--- config.mk ---
export PLATFORM = asap7
export DESIGN_NAME = blossom_scheduler_flat
export DESIGN_NICKNAME = d
export VERILOG_FILES = /design/src/rtl/blossom_scheduler_if.sv /design/src/rtl/blossom_scheduler.sv /design/src/flat_wrapper.sv
export SDC_FILE = /design/constraint.sdc
export NUM_CORES = 1
export LEC_CHECK = 0
export BUFFER_PORTS_ARGS = -buffer_cell BUFx4_ASAP7_75t_R
export CORE_ASPECT_RATIO = 1.5
export CORE_MARGIN = 1.5
export CORE_UTILIZATION = 50
export CORNER = TC
export CTS_CLUSTER_DIAMETER = 20
export DETAILED_ROUTE_END_ITERATION = 8
export PLACE_DENSITY = 0.88
export SLEW_MARGIN = 20
export SYNTH_ARGS = -nofsm -noshare
export SYNTH_HDL_FRONTEND = slang
export SYNTH_SLANG_ARGS = --single-unit
--- constraint.sdc ---
# times in ps, capacitances in fF
create_clock -name clk -period 550 [get_ports clk]
set_clock_uncertainty 15 [all_clocks]
set_input_delay 110 -clock clk [delete_from_list [all_inputs] [get_ports clk]]
set_output_delay 110 -clock clk [all_outputs]
set_load 10 [all_outputs]
--- src/rtl/blossom_scheduler_if.sv ---
// Click handshake bundle between the mouse front end and the blossom scheduler.
// The master raises click_req with a stable coordinate; the scheduler answers
// with click_ack plus the hit result, four-phase.
interface blossom_scheduler_if;
  logic       click_req;
  logic [9:0] click_x;
  logic [9:0] click_y;
  logic       click_ack;
  logic       click_hit;
  logic [2:0] click_idx;

  modport master (
    output click_req, click_x, click_y,
    input  click_ack, click_hit, click_idx
  );

  modport slave (
    input  click_req, click_x, click_y,
    output click_ack, click_hit, click_idx
  );
endinterface

--- src/rtl/blossom_scheduler.sv ---
// Falling-blossom state controller for the VGA tree demo. Holds per-blossom
// y/visibility/respawn state and walks one blossom per cycle through a shared
// compare/add unit, either for the per-frame motion pass or for a click test.
module blossom_scheduler #(
  parameter int NUM_BLOSSOMS   = 8,
  parameter int X_BASE         = 305,
  parameter int X_STEP         = 5,
  parameter int START_Y        = 240,
  parameter int FLOOR_Y        = 480,
  parameter int SIZE           = 5,
  parameter int SPAWN_GAP      = 16,
  parameter int RESPAWN_FRAMES = 60
) (
  input  logic                        clk,
  input  logic                        rst_n,
  input  logic                        frame_tick,
  blossom_scheduler_if.slave          click,
  output logic [10*NUM_BLOSSOMS-1:0]  blossom_x,
  output logic [10*NUM_BLOSSOMS-1:0]  blossom_y,
  output logic [NUM_BLOSSOMS-1:0]     blossom_vis,
  output logic [7:0]                  score,
  output logic                        busy,
  output logic                        overrun
);

  typedef enum logic [1:0] {IDLE, UPDATE, CLICK, ACK} state_t;

  localparam logic [2:0] LAST_IDX = 3'(NUM_BLOSSOMS - 1);

  state_t      state_reg, state_next;
  logic [2:0]  idx_reg, idx_next;
  logic        hit_found_reg, hit_found_next;
  logic [2:0]  hit_idx_reg, hit_idx_next;
  logic        click_ack_reg, click_ack_next;
  logic        click_hit_reg, click_hit_next;
  logic [2:0]  click_idx_reg, click_idx_next;
  logic [7:0]  score_reg, score_next;
  logic        tick_pend_reg, tick_pend_next;
  logic        overrun_reg, overrun_next;
  logic        enter_update;

  // Write port into the blossom currently addressed by idx_reg
  logic        wr_en;
  logic [9:0]  wr_y;
  logic        wr_vis;
  logic [6:0]  wr_cnt;

  logic [7*NUM_BLOSSOMS-1:0] cnt_flat;

  // Shared compare/add unit operands for the addressed blossom
  logic [9:0]  cur_y;
  logic        cur_vis;
  logic [6:0]  cur_cnt;
  logic [10:0] cur_x, cur_y11, pt_x, pt_y;
  logic        hit_now;

  assign cur_y   = blossom_y[10*idx_reg +: 10];
  assign cur_vis = blossom_vis[idx_reg];
  assign cur_cnt = cnt_flat[7*idx_reg +: 7];
  assign cur_x   = 11'(X_BASE) + 11'(X_STEP) * {8'd0, idx_reg};
  assign cur_y11 = {1'b0, cur_y};
  assign pt_x    = {1'b0, click.click_x};
  assign pt_y    = {1'b0, click.click_y};
  assign hit_now = cur_vis &&
                   (pt_x >= cur_x)   && (pt_x < cur_x + 11'(SIZE)) &&
                   (pt_y >= cur_y11) && (pt_y < cur_y11 + 11'(SIZE));

  genvar gi;
  generate
    for (gi = 0; gi < NUM_BLOSSOMS; gi++) begin : g_blossom
      logic [9:0] y_reg;
      logic       vis_reg;
      logic [6:0] cnt_reg;
      logic       sel;

      assign sel = wr_en && (idx_reg == 3'(gi));

      // Per-blossom state; only the addressed blossom is written each cycle
      always_ff @(posedge clk or negedge rst_n) begin
        if (!rst_n) begin
          y_reg   <= 10'(START_Y);
          vis_reg <= 1'b0;
          cnt_reg <= 7'(gi * SPAWN_GAP);
        end else if (sel) begin
          y_reg   <= wr_y;
          vis_reg <= wr_vis;
          cnt_reg <= wr_cnt;
        end
      end

      assign blossom_x[10*gi +: 10] = 10'(X_BASE + gi * X_STEP);
      assign blossom_y[10*gi +: 10] = y_reg;
      assign blossom_vis[gi]        = vis_reg;
      assign cnt_flat[7*gi +: 7]    = cnt_reg;
    end
  endgenerate

  // Control state register
  always_ff @(posedge clk or negedge rst_n) begin
    if (!rst_n) begin
      state_reg     <= IDLE;
      idx_reg       <= 3'd0;
      hit_found_reg <= 1'b0;
      hit_idx_reg   <= 3'd0;
      click_ack_reg <= 1'b0;
      click_hit_reg <= 1'b0;
      click_idx_reg <= 3'd0;
      score_reg     <= 8'd0;
      tick_pend_reg <= 1'b0;
      overrun_reg   <= 1'b0;
    end else begin
      state_reg     <= state_next;
      idx_reg       <= idx_next;
      hit_found_reg <= hit_found_next;
      hit_idx_reg   <= hit_idx_next;
      click_ack_reg <= click_ack_next;
      click_hit_reg <= click_hit_next;
      click_idx_reg <= click_idx_next;
      score_reg     <= score_next;
      tick_pend_reg <= tick_pend_next;
      overrun_reg   <= overrun_next;
    end
  end

  // Next-state, blossom write port and handshake outputs
  always_comb begin
    state_next     = state_reg;
    idx_next       = idx_reg;
    hit_found_next = hit_found_reg;
    hit_idx_next   = hit_idx_reg;
    click_ack_next = click_ack_reg;
    click_hit_next = click_hit_reg;
    click_idx_next = click_idx_reg;
    score_next     = score_reg;
    enter_update   = 1'b0;
    wr_en          = 1'b0;
    wr_y           = cur_y;
    wr_vis         = cur_vis;
    wr_cnt         = cur_cnt;

    case (state_reg)
      IDLE: begin
        // A tick arriving this very cycle counts as pending so motion wins a tie
        if (tick_pend_reg || frame_tick) begin
          state_next   = UPDATE;
          idx_next     = 3'd0;
          enter_update = 1'b1;
        end else if (click.click_req && !click_ack_reg) begin
          state_next     = CLICK;
          idx_next       = 3'd0;
          hit_found_next = 1'b0;
          hit_idx_next   = 3'd0;
        end
      end

      UPDATE: begin
        wr_en = 1'b1;
        if (cur_vis) begin
          if (cur_y >= 10'(FLOOR_Y - 1)) wr_y = 10'(START_Y);
          else                           wr_y = cur_y + 10'd1;
        end else if (cur_cnt == 7'd0) begin
          wr_vis = 1'b1;
          wr_y   = 10'(START_Y);
        end else begin
          wr_cnt = cur_cnt - 7'd1;
        end
        if (idx_reg == LAST_IDX) state_next = IDLE;
        else                     idx_next   = idx_reg + 3'd1;
      end

      CLICK: begin
        // Only the lowest-index hit of a pass removes a blossom
        if (hit_now && !hit_found_reg) begin
          wr_en          = 1'b1;
          wr_vis         = 1'b0;
          wr_cnt         = 7'(RESPAWN_FRAMES);
          hit_found_next = 1'b1;
          hit_idx_next   = idx_reg;
          if (score_reg != 8'hFF) score_next = score_reg + 8'd1;
        end
        if (idx_reg == LAST_IDX) begin
          state_next     = ACK;
          click_ack_next = 1'b1;
          click_hit_next = hit_found_next;
          click_idx_next = hit_idx_next;
        end else begin
          idx_next = idx_reg + 3'd1;
        end
      end

      ACK: begin
        if (!click.click_req) begin
          state_next     = IDLE;
          click_ack_next = 1'b0;
          click_hit_next = 1'b0;
          click_idx_next = 3'd0;
        end
      end

      default: state_next = IDLE;
    endcase

    // Entering UPDATE consumes the pending tick; a tick on top of a pending one is lost
    if (enter_update)    tick_pend_next = 1'b0;
    else if (frame_tick) tick_pend_next = 1'b1;
    else                 tick_pend_next = tick_pend_reg;
    overrun_next = overrun_reg | (frame_tick & tick_pend_reg);
  end

  assign click.click_ack = click_ack_reg;
  assign click.click_hit = click_hit_reg;
  assign click.click_idx = click_idx_reg;
  assign score           = score_reg;
  assign overrun         = overrun_reg;
  assign busy            = (state_reg != IDLE);

endmodule

--- src/flat_wrapper.sv ---
// flat-port wrapper written by rule: the top's interface ports become plain ports
module blossom_scheduler_flat 
#(
  parameter int NUM_BLOSSOMS   = 8,
  parameter int X_BASE         = 305,
  parameter int X_STEP         = 5,
  parameter int START_Y        = 240,
  parameter int FLOOR_Y        = 480,
  parameter int SIZE           = 5,
  parameter int SPAWN_GAP      = 16,
  parameter int RESPAWN_FRAMES = 60
)
  (clk, rst_n, frame_tick, blossom_x, blossom_y, blossom_vis, score, busy, overrun, click_click_req, click_click_x, click_click_y, click_click_ack, click_click_hit, click_click_idx);
  blossom_scheduler_if click_i ();
  input  logic clk;
  input  logic rst_n;
  input  logic frame_tick;
  output logic [10*NUM_BLOSSOMS-1:0] blossom_x;
  output logic [10*NUM_BLOSSOMS-1:0] blossom_y;
  output logic [NUM_BLOSSOMS-1:0] blossom_vis;
  output logic [7:0] score;
  output logic busy;
  output logic overrun;
  input wire logic [$bits(click_i.click_req)-1:0] click_click_req;
  input wire logic [$bits(click_i.click_x)-1:0] click_click_x;
  input wire logic [$bits(click_i.click_y)-1:0] click_click_y;
  output wire logic [$bits(click_i.click_ack)-1:0] click_click_ack;
  output wire logic [$bits(click_i.click_hit)-1:0] click_click_hit;
  output wire logic [$bits(click_i.click_idx)-1:0] click_click_idx;
  assign click_i.click_req = click_click_req;
  assign click_i.click_x = click_click_x;
  assign click_i.click_y = click_click_y;
  assign click_click_ack = click_i.click_ack;
  assign click_click_hit = click_i.click_hit;
  assign click_click_idx = click_i.click_idx;
  blossom_scheduler #(.NUM_BLOSSOMS(NUM_BLOSSOMS), .X_BASE(X_BASE), .X_STEP(X_STEP), .START_Y(START_Y), .FLOOR_Y(FLOOR_Y), .SIZE(SIZE), .SPAWN_GAP(SPAWN_GAP), .RESPAWN_FRAMES(RESPAWN_FRAMES)) u_core (.clk(clk), .rst_n(rst_n), .frame_tick(frame_tick), .click(click_i), .blossom_x(blossom_x), .blossom_y(blossom_y), .blossom_vis(blossom_vis), .score(score), .busy(busy), .overrun(overrun));
endmodule
# --- Yosys cells after proc, flatten, opt, wreduce, memory -nomap -nowiden ---
# Index checks and enable logic that the tools add are counted.
# Widths: inputs -> output; s select.
classes:
  bitwise_logic: 2
  magnitude_cmp: 6
  multipliers: 3
  n_mux: 45
  addsub: 7
  shifts: 2
  eq_ne: 18
  reduce_logical: 31
op_table:
  columns: ["cell", "n"]
  rows:
  - ["$shiftx 80x8->10", 1]
  - ["$shiftx 56x7->7", 1]
  - ["$mux 10", 4]
  - ["$lt 10x11->1", 2]
  - ["$mux 3", 7]
  - ["$mux 7", 3]
  - ["$mul 3x3->6 const A", 3]
  - ["$pmux 3 s2", 3]
  - ["$mux 1", 15]
  - ["$logic_and 1x1->1", 14]
  - ["$pmux 7 s2", 1]
  - ["$eq 3x3->1 const B", 4]
  - ["$reduce_and 3->1", 4]
  - ["$add 10x3->11 const B", 1]
  - ["$add 11x3->11 const B", 1]
  - ["$ge 10x11->1", 1]
  - ["$add 10x1->10 const B", 1]
  - ["$add 9x6->10 const A", 1]
  - ["$ge 10x10->1", 1]
  - ["$ge 10x9->1 const B", 1]
  - ["$mux 2", 5]
  - ["$pmux 1 s2", 5]
  - ["$reduce_bool 2->1", 5]
  - ["$add 8x1->8 const B", 1]
  - ["other kinds (22)", 29]
word_totals:
  output_inout_bits: 183
  input_bits: 24
  register_bits: 168

# --- Longest topological paths before layout ---
# Gate-level depths: netlist of run 1.
depth:
  depth_word: 11
  depth_mapped: 18

# --- Least setup slack after synthesis of run 1 ---
# Ideal clock, no wire load.
synth_timing:
  kind: "reg2reg"
  from: "reg u_core.idx_reg[1]"
  to: "reg u_core.g_blossom[7].y_reg[5]"
  stages_incl_launch_ff: 16
  slack_ps: -40.5
  required_ps: 514.8
  arrival_ps: 555.4
  setup_ps: 20.2
  n_path_buf: 4
  cell_sequence: "DFFASRHQNx1 BUFx6f AND2x2 AO21x1 AO22x1 AOI221x1 NAND2x1 OR4x1 AO221x1 OR5x1 OA222x2 BUFx6f BUFx6f OAI21x1 BUFx6f OA21x2"
synth_via:
  elab_chain_len: 11
  word_cells_on_any_way: 30
  cone_classes: "add/sub (4); mul (3); order compare (5); eq/ne (1); shift (2); mux (8); reduce/logical (7)"
synth_lines:
  columns: ["element", "line", "rtl"]
  rows:
  - ["start, declared", "blossom_scheduler.sv:31", "logic [2:0] idx_reg, idx_next;"]
  - ["start signal, assigned", "blossom_scheduler.sv:113", "idx_reg <= idx_next;"]
  - ["$mul 3x3->6", "blossom_scheduler.sv:57, blossom_scheduler.sv:60", null]
  - ["$add 9x6->10", "blossom_scheduler.sv:60", "assign cur_x = 11'(X_BASE) + 11'(X_STEP) * {8'd0, idx_reg};"]
  - ["$add 11x3->11 / $ge 10x11->1 (equally long branches)", "blossom_scheduler.sv:65", "(pt_x >= cur_x) && (pt_x < cur_x + 11'(SIZE)) &&"]
  - ["$lt 10x11->1 / $logic_and 1x1->1 (equally long branches)", "blossom_scheduler.sv:65, blossom_scheduler.sv:64", null]
  - ["$logic_and 1x1->1 (2 in a row)", "blossom_scheduler.sv:65", null]
  - ["$logic_and 1x1->1", "blossom_scheduler.sv:66", "(pt_y >= cur_y11) && (pt_y < cur_y11 + 11'(SIZE));"]
  - ["$logic_and 1x1->1", "blossom_scheduler.sv:173", "if (hit_now && !hit_found_reg) begin"]
  - ["$mux 1", "blossom_scheduler.sv:173", null]
  - ["$pmux 1 s2", "blossom_scheduler.sv:141", "case (state_reg)"]
  - ["$logic_and 1x1->1", "blossom_scheduler.sv:76", "assign sel = wr_en && (idx_reg == 3'(gi));"]
  - ["end signal, assigned", "blossom_scheduler.sv:81", "y_reg <= 10'(START_Y);"]
  - ["end signal, assigned", "blossom_scheduler.sv:85", "y_reg <= wr_y;"]
  - ["end, declared", "blossom_scheduler.sv:71", "logic [9:0] y_reg;"]
# Several ways; a longest one is shown, not always the timed one. The select of a mux whose other input is x is not followed.
# A chain may end at the register's enable or synchronous reset.

# --- Worst setup path after layout of run 1 ---
layout_timing:
  from: "reg u_core.idx_reg[1]"
  to: "reg u_core.g_blossom[0].y_reg[9]"
layout_via:
  elab_chain_len: 11
  word_cells_on_any_way: 30
  cone_classes: "add/sub (4); mul (3); order compare (5); shift (2); mux (8); reduce/logical (8)"
layout_lines:
  columns: ["element", "line"]
  rows:
  - ["$mul 3x3->6", "blossom_scheduler.sv:57, blossom_scheduler.sv:60"]
  - ["$add 9x6->10", "blossom_scheduler.sv:60"]
  - ["$add 11x3->11 / $ge 10x11->1 (equally long branches)", "blossom_scheduler.sv:65"]
  - ["$lt 10x11->1 / $logic_and 1x1->1 (equally long branches)", "blossom_scheduler.sv:65, blossom_scheduler.sv:64"]
  - ["$logic_and 1x1->1 (2 in a row)", "blossom_scheduler.sv:65"]
  - ["$logic_and 1x1->1", "blossom_scheduler.sv:66"]
  - ["$logic_and 1x1->1", "blossom_scheduler.sv:173"]
  - ["$mux 1", "blossom_scheduler.sv:173"]
  - ["$pmux 1 s2", "blossom_scheduler.sv:141"]
  - ["$logic_and 1x1->1", "blossom_scheduler.sv:76"]
  - ["end signal, assigned", "blossom_scheduler.sv:81"]
  - ["end signal, assigned", "blossom_scheduler.sv:85"]
  - ["end, declared", "blossom_scheduler.sv:71"]
# Several ways; a longest one is shown, not always the timed one. The select of a mux whose other input is x is not followed.

==> metrics list, run 1 <==
- Chain of cells forming the critical path: BUFx6f, BUFx10, AND2x4, AO21x1, AO22x2, BUFx3, OA21x2, OR4x1, NOR3x1, AO221x2, NAND2x1, OR5x1, OAI21x1, BUFx6f, AND2x4, AO21x1
- For this run, the register share of the synthesized area comes to 39.7%.
* Final Worst Setup Slack: -31.7 ps
- The floorplan step defined a core boundary enclosing around 310 sq um.
- Final critical-path share of the clock period: 106%
- The number of antenna diodes in the final layout is 0.
- H-tree levels: 4
* Flip-flop count of the largest register, all copies and words added: 80
- Cells with a size suffix above 1 make up 40.8% of the layout.
- First-pass GRT wire length: 7010 um
* Maximum cell stage delay along the critical path: 64 ps
- Clock root cell: BUFx8_ASAP7_75t_R
* Share of flip-flops with an asynchronous set or reset after synthesis: 100%
* RSZ-0062 raised after global routing: yes
- The analysis attributes to cell leakage a power of 0.174 uW.
- Post-synthesis register bit count: 168
* Critical Path Sink Type: flop
- Total Die Area: between 400 and 500 sq um
- Together, buffers and inverters on the worst path number 4.
* Number of buffers inserted by port buffering: ~130
- In the routed design, unresolved DRC markers number 0.
- Inserted Clock Buffers: 17
- Of the total power, the share spent switching nets is between 40% and 50%.
* Top-level port count: ~210
* Largest net degree at the start of global routing: 54
- Cell family contributing the most delay on the critical path: simple AND/OR/NAND/NOR gates
- The critical path in this run is classified as reg2reg.
- For this configuration, the core starts out at a cell density of slightly above 50%.
* Clock latency reported for the late side of the worst-skew pair: approximately 80 ps
- The die is between 20 and 25 um tall.
- Syn. warnings: 1
- The checks that failed: negative setup slack.
* Part of the total power dissipated in sequential elements: between 10% and 20%
- The flow ran to the end, but the final reports show violations.
- Data on the critical path arrives at its endpoint at about 630 ps.
* Worst reg2reg endpoint: u_core.g_blossom[0].y_reg[9]$_DFFE_PN0P_
* Number of global-route vias before repair: 12,500
- After the last flow step, the layout net total stands at between 1,500 and 2,000.
* Largest buffer count on any clock path: 2
- Post-detailed-route wirelength per cell: 2.63 um
- The routed layout has between 10,000 and 15,000 vias.
- Data on the critical path is required at its endpoint by 594 ps.
* Total net switching power: between 1500 and 2000 uW
* Peak VDD IR: 0.00810 V
- The final count of hold timing violations is 0.
- Post-synthesis average cell area: between 0.1 and 0.15 sq um
- After detailed routing, the number of vias per cell comes to roughly 7.4.
- The clock network burns a little under an eighth of the power.
- Worst-path clk slew: about 14 ps
* Register-to-register setup slack: -32 ps
- Of the total power, combinational logic draws a little over two thirds.
- Measured in cells, the most critical reg-to-reg path has a length of 16.
- The first detailed-routing pass took 4 iterations.
- Measured along the x axis, the die boundary spans roughly 18 um.
- Number of hold buffers added after cts: 0
* Post-layout min period: ~580 ps
- After routing the design area is 204 sq um.
* Post-route setup TNS: -3847 ps
* Setup Slack @ Placement: -31.2 ps
- Number of max-capacitance violations reported: 0
* Path class of the lowest-slack min-delay path: in2async
* Post-synthesis to final-layout area growth: 27.1%
- Number of sinks driven by the clock tree: approximately 170
- Iter 0 DRT Violations: around 330
- Across every metal layer, demand over resource in global routing totals 12.9%.
- Grt total ovfl: 0
- Power density over the cells: between 15,000 and 20,000 nW/um^2
* Internal cell power: about 1900 uW
- Along the worst path, the maximum fanout reaches 30.
- In this run the cell area measured after placement is slightly below 200 sq um.
- Summing every instance area after synthesis gives between 150 and 200 sq um.
* CTS tree: done
- Wirelength, routed: around 4800 um
- Once detail routing completed, the nets flagged for antenna violations numbered 0.
* FMAX: roughly 1.7 GHz
* Unique masters post-synth: between 40 and 50
- Commonest register cell after synthesis: DFFASRHQNx1_ASAP7_75t_R
- Final setup fails: approximately 160
- The final max-slew violation count was 0.
* Worst Max-Slew Pin Slew: between 150 and 200 ps
- Worst reg2reg path startpoint: u_core.idx_reg[1]$_DFFE_PN0P_
- The worst setup path is launched from a flop.
- Measured against its own limit, the worst slew margin works out to between 40% and 50%.
- The slowest stage of the critical path is the DFFASRHQNx1_ASAP7_75t_R cell.
- In this run the core area contains 80 standard-cell rows.
- In the synthesized netlist, the number of instances is around 1,200.
* Global placer's final weighted congestion: 0.646
* Sum of net half-perimeters after detailed placement: 3570 um
[synthesized netlist by cell type (2+ instances only)]
library cell / instances / area (sq um)
AND2x2_ASAP7_75t_R: 129 / 11.3
AND3x1_ASAP7_75t_R: 30 / 2.62
AND4x1_ASAP7_75t_R: 3 / 0.306
AND5x1_ASAP7_75t_R: 2 / 0.233
AO21x1_ASAP7_75t_R: 95 / 8.31
AO221x1_ASAP7_75t_R: 13 / 1.90
AO22x1_ASAP7_75t_R: 4 / 0.525
AO32x1_ASAP7_75t_R: 9 / 1.05
AOI211x1_ASAP7_75t_R: 2 / 0.350
AOI21x1_ASAP7_75t_R: 40 / 4.67
BUFx2_ASAP7_75t_R: 138 / 10.1
BUFx3_ASAP7_75t_R: 14 / 1.22
BUFx6f_ASAP7_75t_R: 8 / 1.17
DFFASRHQNx1_ASAP7_75t_R: 168 / 63.7
INVx1_ASAP7_75t_R: 140 / 6.12
INVx2_ASAP7_75t_R: 2 / 0.117
MAJx2_ASAP7_75t_R: 8 / 1.05
NAND2x1_ASAP7_75t_R: 106 / 9.27
NOR2x1_ASAP7_75t_R: 14 / 1.22
NOR3x1_ASAP7_75t_R: 6 / 0.962
OA211x2_ASAP7_75t_R: 41 / 4.78
OA21x2_ASAP7_75t_R: 98 / 10.0
OA222x2_ASAP7_75t_R: 4 / 0.700
OA22x2_ASAP7_75t_R: 4 / 0.583
OAI21x1_ASAP7_75t_R: 30 / 3.50
OAI22x1_ASAP7_75t_R: 7 / 1.02
OR2x2_ASAP7_75t_R: 32 / 2.80
OR3x1_ASAP7_75t_R: 49 / 4.29
OR4x1_ASAP7_75t_R: 17 / 1.74
OR5x1_ASAP7_75t_R: 10 / 1.17
XNOR2x2_ASAP7_75t_R: 12 / 1.92
[power by group through the flow]
stage	Clock (uW)	Combinational, uW	Sequential, uW
detailed placement	0	2370	673
global placement	0	2340	669
global route	425	2530	676
finish	413	2480	670
CTS	412	2420	667
floorplan	0	1830	654
[worst reg2reg max path, stage by stage (launching register included)]
cell                     delay (ps)
DFFASRHQNx1_ASAP7_75t_R          64
BUFx6f_ASAP7_75t_R               29
BUFx10_ASAP7_75t_R               30
AND2x4_ASAP7_75t_R               45
AO21x1_ASAP7_75t_R               21
AO22x2_ASAP7_75t_R               32
BUFx3_ASAP7_75t_R                23
OA21x2_ASAP7_75t_R               23
OR4x1_ASAP7_75t_R                42
NOR3x1_ASAP7_75t_R               17
AO221x2_ASAP7_75t_R              41
NAND2x1_ASAP7_75t_R              22
OR5x1_ASAP7_75t_R                63
OAI21x1_ASAP7_75t_R              31
BUFx6f_ASAP7_75t_R               27
AND2x4_ASAP7_75t_R               21
AO21x1_ASAP7_75t_R               16
[worst max path at each step]
stage / start / endpoint / slack, ps / depth (start not counted)
2_1_floorplan: u_core.idx_reg[1]$_DFFE_PN0P_ / u_core.g_blossom[7].y_reg[5]$_DFFE_PN1P_ / -28 / 15
3_3_place_gp: u_core.idx_reg[1]$_DFFE_PN0P_ / u_core.g_blossom[5].cnt_reg[2]$_DFFE_PN0P_ / -21 / 15
3_5_place_dp: u_core.idx_reg[1]$_DFFE_PN0P_ / u_core.g_blossom[6].cnt_reg[2]$_DFFE_PN0P_ / -31 / 15
4_1_cts: u_core.idx_reg[1]$_DFFE_PN0P_ / u_core.score[5]$_DFFE_PN0P_ / -21 / 15
5_1_grt: u_core.idx_reg[1]$_DFFE_PN0P_ / u_core.g_blossom[4].cnt_reg[1]$_DFFE_PN0P_ / -36 / 16
6_report: u_core.idx_reg[1]$_DFFE_PN0P_ / u_core.g_blossom[0].y_reg[9]$_DFFE_PN0P_ / -32 / 16
[area by class of cell]
cell class | instances | area [sq um]
timing repair buffer | 292 | 30.4
tap | 160 | 4.67
fill | 1413 | 111
clock buffer | 22 | 6.17
sequential | 168 | 63.7
inverter | 142 | 6.24
clock inverter | 10 | 1.22
multi-input combinational | 783 | 80.9
tie | 248 | 10.8
[per-layer routing]
layer / part of all wire [%] / routed length, um / track usage, %
M5: 6.9 / 330 / 5.62
M4: 15 / 709 / 4.24
M7: 0 / 0 / 0
M2: 25 / 1210 / 23.5
M6: 0 / 0 / 0
M3: 53 / 2550 / 29.3
[layout by cell type, fill, tap and decap left out, drive strengths merged, types with 41 or more instances in the layout]
cell type,netlist,layout
OA211,41,41
TIELO,1,45
OR3,49,49
TIEHI,1,203
INV,142,151
DFFASRHQN,168,168
NAND2,106,107
BUF,161,314
OA21,98,105
AO21,95,95
AND2,130,130
[through the flow]
step | hold WS, ps | power, uW | util [%] | std cells
2_1_floorplan | 38.8 | 2490 | - | 1494
3_3_place_gp | 40.9 | 3010 | 61.2 | 1769
3_5_place_dp | 41.7 | 3040 | 61.2 | 1769
4_1_cts | 27.5 | 3500 | 64.4 | 1821
5_1_grt | 19.8 | 3630 | 64.8 | 1825
6_report | 23.3 | 3560 | 64.8 | 1825
[kinds of logic (layout without fill, tap and decap cells)]
| group | count (synthesis) | after routing | share of synthesized area, % |
|---|---|---|---|
| AOI/OAI and AO/OA | 353 | 360 | 24.0 |
| xor gates and xnor gates | 14 | 14 | 1.41 |
| adders and majority gates | 8 | 8 | 0.654 |
| buffers and inverters | 303 | 466 | 11.7 |
| DFF | 168 | 168 | 39.7 |
| other | 2 | 248 | 0.0545 |
| and+or+nand+nor | 400 | 401 | 22.5 |
[timing repair]
item | in CTS | in global routing
endpoints found under the setup margin | 158 | 160
resized for setup | 17 | 14
gates cloned | 9 | 2
pin swaps | 13 | 11
setup buffers | 11 | 2
No activity file was read; power rests on OpenSTA's default activity.
==> inputs of run 2 (changes only) <==
- BUFFER_PORTS_ARGS: -buffer_cell BUFx4_ASAP7_75t_R -> not set
- DONT_BUFFER_PORTS: not set -> 1
- PLACE_DENSITY: 0.88 -> 0.82
- SKIP_CTS_REPAIR_TIMING: not set -> 1
==> metrics list, run 2 (synthesis gave the netlist of run 1 again) <==
* Run status: complete, but fails checks
- Violated checks: negative setup slack
- The cell-internal power was 1800 uW (-3.8%).
- Worst-path clk slew: 14 ps (about the same)
- The number of port buffers came to 0 (-100%).
* Critical path type: reg2reg
* Total net switching power: 1670 uW (-0.58%)
* Clock latency reported for the late side of the worst-skew pair: 83 ps (about the same)
* Critical Path Sink Type: flop
- The number of diodes came to 0 (unchanged).
* Hold Violations, Final: 0 (unchanged)
- The total routed wirelength was 4830 um (+0.69%).
- Power density over the cells: 17,600 nW/um^2 (+0.85%)
* Std-Cell Rows: 80 (unchanged)
- Fin. max-slew vios: 0 (unchanged)
* Global placer's final weighted congestion: 0.675 (+4.5%)
- The library cells used most frequently in the layout, excluding fill and tap cells, are TIEHIx1_ASAP7_75t_R (203), BUFx3_ASAP7_75t_R (168), DFFASRHQNx1_ASAP7_75t_R (168).
- The leakage power summed over all cells was 0.167 uW (-3.8%).
* Clock root cell: BUFx8_ASAP7_75t_R
- The floorplan core area is 315 sq um (unchanged).
- CTS tree: done
- Setup Slack @ Placement: -45.3 ps (-14.1 ps)
- The relative contribution of combinational cells to total power was 69.2% (-0.4 points).
- Part of the total power dissipated in sequential elements: 19.2% (+0.4 points)
- Overall global routing resource usage: 12.3% (-0.64 points)
* Average vias per placed instance: 7.54 (+1.5%)
- The worst setup path is launched from a flop.
- Total vias in the final route: 13,300 (-2.2%)
* Post-layout instance count excluding filler cells: 1,759 (-3.6%)
* Commonest non-fill, non-tap cell in the layout: TIEHIx1_ASAP7_75t_R
- The final total negative setup slack came to -5363 ps (-1516 ps).
- Global-route layer with the greatest usage: M3
* Top-level port count: 207 (unchanged)
- GR Layer Usage M2: 21.8% (-1.7 points)
* Fill cells: 1,478 (+4.6%)
- Post-Place Cells: 1,688 (-4.6%)
* Register-to-register setup slack: -46 ps (-15 ps)
* Total Die Area: 440 sq um (unchanged)
- The overall power of the completed layout was 3480 uW (-2.3%).
* H-tree levels: 4 (unchanged)
* Initial Utilization: 51.0% (unchanged)
- The critical path required time is 595 ps (about the same).
- Switching portion of total power: 48.1% (+0.83 points)
- The setup slack after layout came to -46.2 ps (-14.6 ps).
* Number of sinks driven by the clock tree: 168 (unchanged)
- The normalized max-slew margin was 34.9% (-12 points).
- The number of global-route vias before repair came to 11,800 (-6.1%).
- Clock network power share: 11.6% (about the same)
- The count of endpoints failing setup in the final report was 160 (+1.3%).
- The maximum operating frequency is 1.68 GHz (-2.4%).
* RSZ-0062 raised after global routing: yes
- Flip-flop count of the largest register, all copies and words added: 80 (unchanged)
- Grt total ovfl: 0 (unchanged)
- The detailed-route wire length per cell came to 2.74 um (+4.5%).
- Iter 0 DRT Violations: 339 (+2.4%)
- Post-layout min period: 596 ps (+14.6 ps)
* Proportion of layout cells with a drive suffix above 1: 38.1% (-2.6 points)
* Largest buffer count on any clock path: 2 (unchanged)
- The maximum number of pins on one net before global-route repair was 169 (+210%).
- DR pass1 iterations: 4 (unchanged)
* Worst Max-Slew Pin Slew: 208 ps (+37.7 ps)
* Remaining routing DRC violations: 0 (unchanged)
- The final layout net count was 1,610 (-3.9%).
* Antenna violation net count after detailed routing: 0 (unchanged)
- Final critical-path share of the clock period: 108% (+2.6 points)
- The tightest min-delay check is of the in2async type.
* Utilization of the core after routing: 62.8% (-2.0 points)
* Number of max-capacitance violations reported: 0 (unchanged)
* Grt M4 use: 4.98% (+0.74 points)
* Die W: 17.6 um (unchanged)
* Worst-path fanout max: 7 (-77%)
- Global routing M3 resource utilization: 27.6% (-1.7 points)
* Post-synthesis to final-layout area growth: 23.2%
- The half-perimeter wire length after detailed placement is 3580 um (+0.31%).
* WP data arrival: 641 ps (+16 ps)
- The number of CTS-inserted buffers came to 17 (unchanged).
* First-pass GRT wire length: 6640 um (-5.2%)
- Floorplan die height: 24.9 um (unchanged)
- Peak VDD IR: 0.00677 V (-16%)
==> run 2: cell types whose count changed in the layout (fill, tap and decap cells not counted), moves of 3 or more <==
cell and change:
BUFx10_ASAP7_75t_R -3, OA21x2_ASAP7_75t_R -3, BUFx12f_ASAP7_75t_R +4, AND2x2_ASAP7_75t_R -3, AND2x4_ASAP7_75t_R +3, AO22x1_ASAP7_75t_R +3, AO22x2_ASAP7_75t_R -3, BUFx2_ASAP7_75t_R +3
BUFx6f_ASAP7_75t_R +8, BUFx3_ASAP7_75t_R +50, BUFx4_ASAP7_75t_R -125, INVx5_ASAP7_75t_R +4
==> run 2: through the flow <==
| step | cell area, sq um | hold WS [ps] |
|---|---|---|
| floorplan | 174 | 38.8 |
| global placement | 184 | 40.7 |
| detailed placement | 184 | 41.2 |
| CTS | 191 | 2.96 |
| global route | 198 | 13.4 |
| finish | 198 | 16.3 |
==> run 2: path summary, 6_finish.rpt <==
path	depth (start not counted)	endpoint	startpoint
max	17	u_core.g_blossom[1].y_reg[4]$_DFFE_PN1P_	u_core.idx_reg[1]$_DFFE_PN0P_
min	1	u_core.g_blossom[5].y_reg[0]$_DFFE_PN0P_	rst_n
max reg2reg	17	u_core.g_blossom[1].y_reg[4]$_DFFE_PN1P_	u_core.idx_reg[1]$_DFFE_PN0P_
min reg2reg	1	u_core.overrun$_DFF_PN0_	u_core.overrun$_DFF_PN0_
max in group asynchronous	1	u_core.g_blossom[2].cnt_reg[5]$_DFFE_PN1P_	rst_n
min in group clk	2	u_core.state_reg[1]$_DFFE_PN0P_	click_click_req
==> run 2: layout make-up <==
cell class              instances  area, sq um  area share [%]
well taps                     160         4.67            2.36
tie cells                     248         10.8            5.48
multi-input cells             779         80.6            40.8
clock inverters                11         1.28           0.649
clock buffers                  21         5.93            3.00
flip-flops and latches        168         63.7            32.2
repair buffers                230         24.5            12.4
inverters                     142         6.25            3.16
==> run 2: power groups by stage <==
stage / Combinational [uW] / Clock (uW) / Sequential (uW)
3_3_place_gp: 2250 / 0 / 670
2_1_floorplan: 1830 / 0 / 654
4_1_cts: 2280 / 403 / 666
5_1_grt: 2460 / 415 / 674
6_report: 2410 / 403 / 668
3_5_place_dp: 2270 / 0 / 672
==> run 2: worst max-delay path, cell delays in order (launching register included) <==
cell and delay [ps]:
DFFASRHQNx1_ASAP7_75t_R 70, BUFx6f_ASAP7_75t_R 28, BUFx6f_ASAP7_75t_R 20, BUFx12f_ASAP7_75t_R 20, NAND2x1_ASAP7_75t_R 8, OA211x2_ASAP7_75t_R 39, OR3x1_ASAP7_75t_R 38, AND2x4_ASAP7_75t_R 29
AND4x1_ASAP7_75t_R 26, AND3x1_ASAP7_75t_R 23, OA21x2_ASAP7_75t_R 26, OR5x1_ASAP7_75t_R 47, OA222x2_ASAP7_75t_R 47, BUFx6f_ASAP7_75t_R 28, OAI21x1_ASAP7_75t_R 34, BUFx3_ASAP7_75t_R 33
AND2x2_ASAP7_75t_R 21, AO21x1_ASAP7_75t_R 15
==> run 2: layer usage <==
layer / wire [um] / vias to the layer above
M7: 18 / -
M6: 10 / 13
M5: 320 / 13
M4: 716 / 244
M3: 2570 / 1304
M2: 1190 / 7153
M1: - / 4531
==> inputs of run 3 (changes only) <==
- ABC_AREA: not set -> 1
==> metrics list, run 3 <==
- The flow ran to the end, but the final reports show violations.
- The final reports fail on max-slew violations, negative setup slack.
- FMAX: 1.73 GHz (+3.4%)
* RSZ-0062 raised after global routing: yes
* Worst relative slew slack: -169% (-200 points)
* Maximum cell stage delay along the critical path: 59 ps (-10 ps)
- Critical Path Sink Type: flop
- Part of the total power dissipated in sequential elements: 18.4% (-0.8 points)
- Most frequent cells in the layout: OAI21x1_ASAP7_75t_R (269), INVx1_ASAP7_75t_R (241), NOR2x1_ASAP7_75t_R (207)
- Die W: 18.8 um (+6.5%)
- The total routed wire length on the M2 layer is 1310 um (+9.4%).
* Post-layout instance count excluding filler cells: 1,994 (+13%)
* Flip-flop count of the largest register, all copies and words added: 80 (unchanged)
- Fraction of synthesized cell area taken by the top area cell type: 34.1% (-5.5 points)
* Total M4 wirelength after detailed routing: 671 um (-6.3%)
- Unique masters post-synth: 43 (-2.3%)
- Post-route setup TNS: -2890 ps (+2473 ps)
- Post-detailed-route wirelength per cell: 2.46 um (-11%)
* Floorplan die height: 26.7 um (+6.9%)
- The proportion of synthesized chip area in sequential cells is 34.1% (-5.5 points).
- Summed instance area of the synthesized netlist: 187 sq um (+16%)
* Proportion of layout cells with a drive suffix above 1: 19.2% (-19 points)
* Critical Path RT: 590 ps (-5 ps)
* Post-layout min period: 577 ps (-19.4 ps)
- Internal cell power: 1350 uW (-25%)
* Grt total ovfl: 0 (unchanged)
- Worst-path clk slew: 14 ps (about the same)
* Final critical-path share of the clock period: 105% (-3.5 points)
- OAI21x1_ASAP7_75t_R is the most common cell in the netlist.
- The total routing usage reported by global routing was 11.7% (-0.63 points).
* Clock root cell: BUFx8_ASAP7_75t_R
- The cell that appears most often on the critical path is BUFx6f_ASAP7_75t_R.
* Worst-path fanout max: 13 (+6)
- The total die area is 500 sq um (+14%).
- The number of port buffers came to 0 (unchanged).
- Path class of the lowest-slack min-delay path: in2async
- The number of ports placed on the die boundary is 207 (unchanged).
- The total DRC errors in the routed layout is 0 (unchanged).
- Std-Cell Rows: 87 (+8.8%)
- Peak VDD IR: 0.00585 V (-14%)
* Chain of cells forming the critical path: BUFx6f, BUFx12f, BUFx6f, NAND2x1, AOI21x1, OAI21x1, NAND2x1, AOI21x1, BUFx3, OAI21x1, BUFx6f, NAND3x1, AOI21x1, OAI21x1, AOI21x1, NOR2x2, BUFx6f, NOR2x2, AOI21x1, BUFx6f, BUFx6f, OAI21x1, OAI21x1
- Switching portion of total power: 53.7% (+5.5 points)
- Share of flip-flops with an asynchronous set or reset after synthesis: 100% (unchanged)
* Number of sinks driven by the clock tree: 168 (unchanged)
- The maximum root-to-sink buffer count came to 2 (unchanged).
- The actual slew at the worst max-slew pin was 861 ps (+653 ps).
* Final Worst Setup Slack: -26.8 ps (+19.4 ps)
- Cell type with the largest total area after synthesis: DFFASRHQNx1_ASAP7_75t_R
* Post-synth top cells: OAI21x1_ASAP7_75t_R (269), INVx1_ASAP7_75t_R (244), NOR2x1_ASAP7_75t_R (222), DFFASRHQNx1_ASAP7_75t_R (168), BUFx2_ASAP7_75t_R (136)
- Clock latency reported for the late side of the worst-skew pair: 82 ps (about the same)
* Routed wire length on M3: 2750 um (+7.1%)
* Sum of net half-perimeters after detailed placement: 3830 um (+6.9%)
* Clock network power share: 14.1% (+2.5 points)
* H-tree levels: 4 (unchanged)
- Antenna violation net count after detailed routing: 0 (unchanged)
* Average vias per placed instance: 7.08 (-6.1%)
- Fill cells: 1,741 (+18%)
* Hold Violations, Final: 0 (unchanged)
- Fin. max-slew vios: 153 (+153)
- Number of buffers and inverters on the critical path: 8 (+3)
* Number of global-route vias before repair: 13,200 (+12%)
- The number of stages on the worst setup path came to 23 (+6).
- Antenna diode count: 0 (unchanged)
- The synthesis-stage register bit count was 168 (unchanged).
- The leakage power summed over all cells is 0.169 uW (+1.0%).
* Final setup fails: 150 (-6.3%)
* Top cells by area, synth: DFFASRHQNx1_ASAP7_75t_R (34%), OAI21x1_ASAP7_75t_R (17%), NOR2x1_ASAP7_75t_R (10%), AOI21x1_ASAP7_75t_R (7.8%), INVx1_ASAP7_75t_R (5.7%)
- Number of max-capacitance violations reported: 0 (unchanged)
* Inserted Clock Buffers: 17 (unchanged)
- Among all stages on the critical path, the largest delay is contributed by DFFASRHQNx1_ASAP7_75t_R.
- The final design utilization is 59.5% (-3.3 points).
- Post-synthesis to final-layout area growth: 17.8%
- Global placer's final weighted congestion: 0.602 (-11%)
- Register area: 63.7 sq um (unchanged)
* Wirelength, routed: 4900 um (+1.5%)
- Total Nets Final: 1,831 (+14%)
- Synth Instances: 1,495 (+20%)
* Total vias in the final route: 14,100 (+6.4%)
* Highest metal layer used by the detailed router: M6
- Syn. warnings: 1 (unchanged)
- CTS tree: done
- The multi-input gate area in the final layout is 99.0 sq um (+23%).
- The number of cells after detailed placement came to 1,951 (+16%).
- The number of cell instances on the worst register-to-register path is 23 (+6).
- The endpoint arrival time on the critical path is 617 ps (-24 ps).
* Total net switching power: 1560 uW (-6.6%)
- The relative contribution of combinational cells to total power is 67.4% (-1.8 points).
- Critical path type: reg2reg
- Commonest non-fill, non-tap cell in the layout: OAI21x1_ASAP7_75t_R
- Core outline area: 369 sq um (+17%)
- The final worst hold slack is 6.17 ps (-10.1 ps).
- Largest net degree at the start of global routing: 169 (unchanged)
- The per-instance average area after synthesis is 0.125 sq um (-3.0%).
- Initial Utilization: 50.6% (-0.43 points)
- Iter 0 DRT Violations: 265 (-22%)
- DR pass1 iterations: 4 (unchanged)
- Power density over the cells: 13,300 nW/um^2 (-25%)
- On the critical path the largest part of the delay comes from buffers and inverters.
* Commonest register cell after synthesis: DFFASRHQNx1_ASAP7_75t_R
- Nature of the critical path startpoint: flop
- First-pass GRT wire length: 7260 um (+9.3%)
run 3: cell type report:
| class | instances | area share (%) |
|---|---|---|
| clock buffer | 20 | 2.63 |
| clock inverter | 12 | 0.789 |
| inverter | 249 | 5.12 |
| multi-input combinational | 911 | 45.0 |
| sequential | 168 | 29.0 |
| tap | 174 | 2.31 |
| tie | 248 | 4.94 |
| timing repair buffer | 212 | 10.2 |
run 3: cells by family (layout without fill, tap and decap cells):
logic type / Yosys count / after routing / synth area share (%)
AO/OA/AOI/OAI: 511 / 511 / 31.9
buffers and inverters: 414 / 493 / 13.4
AND/OR/NAND/NOR: 386 / 386 / 19.4
flip-flops: 168 / 168 / 34.1
XOR/XNOR: 12 / 12 / 1.03
adder cells (fa/ha/maj): 2 / 2 / 0.141
other: 2 / 248 / 0.0469
run 3: path summary, 6_finish.rpt:
path / end / startpoint / slack [ps]
hold reg to reg: u_core.click.click_hit$_DFFE_PN0P_ / u_core.click.click_hit$_DFFE_PN0P_ / 45
max in group asynchronous: u_core.g_blossom[7].y_reg[7]$_DFFE_PN1P_ / rst_n / 116
hold / removal: u_core.g_blossom[2].cnt_reg[3]$_DFFE_PN0P_ / rst_n / 6
setup / recovery: u_core.g_blossom[5].y_reg[1]$_DFFE_PN0P_ / u_core.idx_reg[0]$_DFFE_PN0P_ / -27
setup reg to reg: u_core.g_blossom[5].y_reg[1]$_DFFE_PN0P_ / u_core.idx_reg[0]$_DFFE_PN0P_ / -27
min in group clk: u_core.overrun$_DFF_PN0_ / frame_tick / 19
run 3: power groups by stage:
| stage | Combinational [uW] | Clock, uW | Sequential [uW] |
|---|---|---|---|
| after floorplan | 1540 | 0 | 532 |
| after global placement | 1880 | 0 | 539 |
| after detailed placement | 1900 | 0 | 541 |
| after global routing | 2020 | 422 | 541 |
| after CTS | 1900 | 412 | 535 |
| final | 1970 | 411 | 537 |
run 3: layer usage:
metal	up-vias	track usage, %
M5	6	2.69
M6	0	0.0504
M7	-	0
M1	5076	-
M4	137	4.34
M2	7764	21.5
M3	1125	27.5
run 3: stage by stage:
step / area (sq um) / total power (uW) / setup WS (ps)
3_3_place_gp: 209 / 2410 / -8.91
6_report: 220 / 2910 / -26.8
4_1_cts: 217 / 2850 / -18.1
3_5_place_dp: 209 / 2440 / -17.6
2_1_floorplan: 199 / 2080 / -11.3
5_1_grt: 220 / 2990 / -41.9
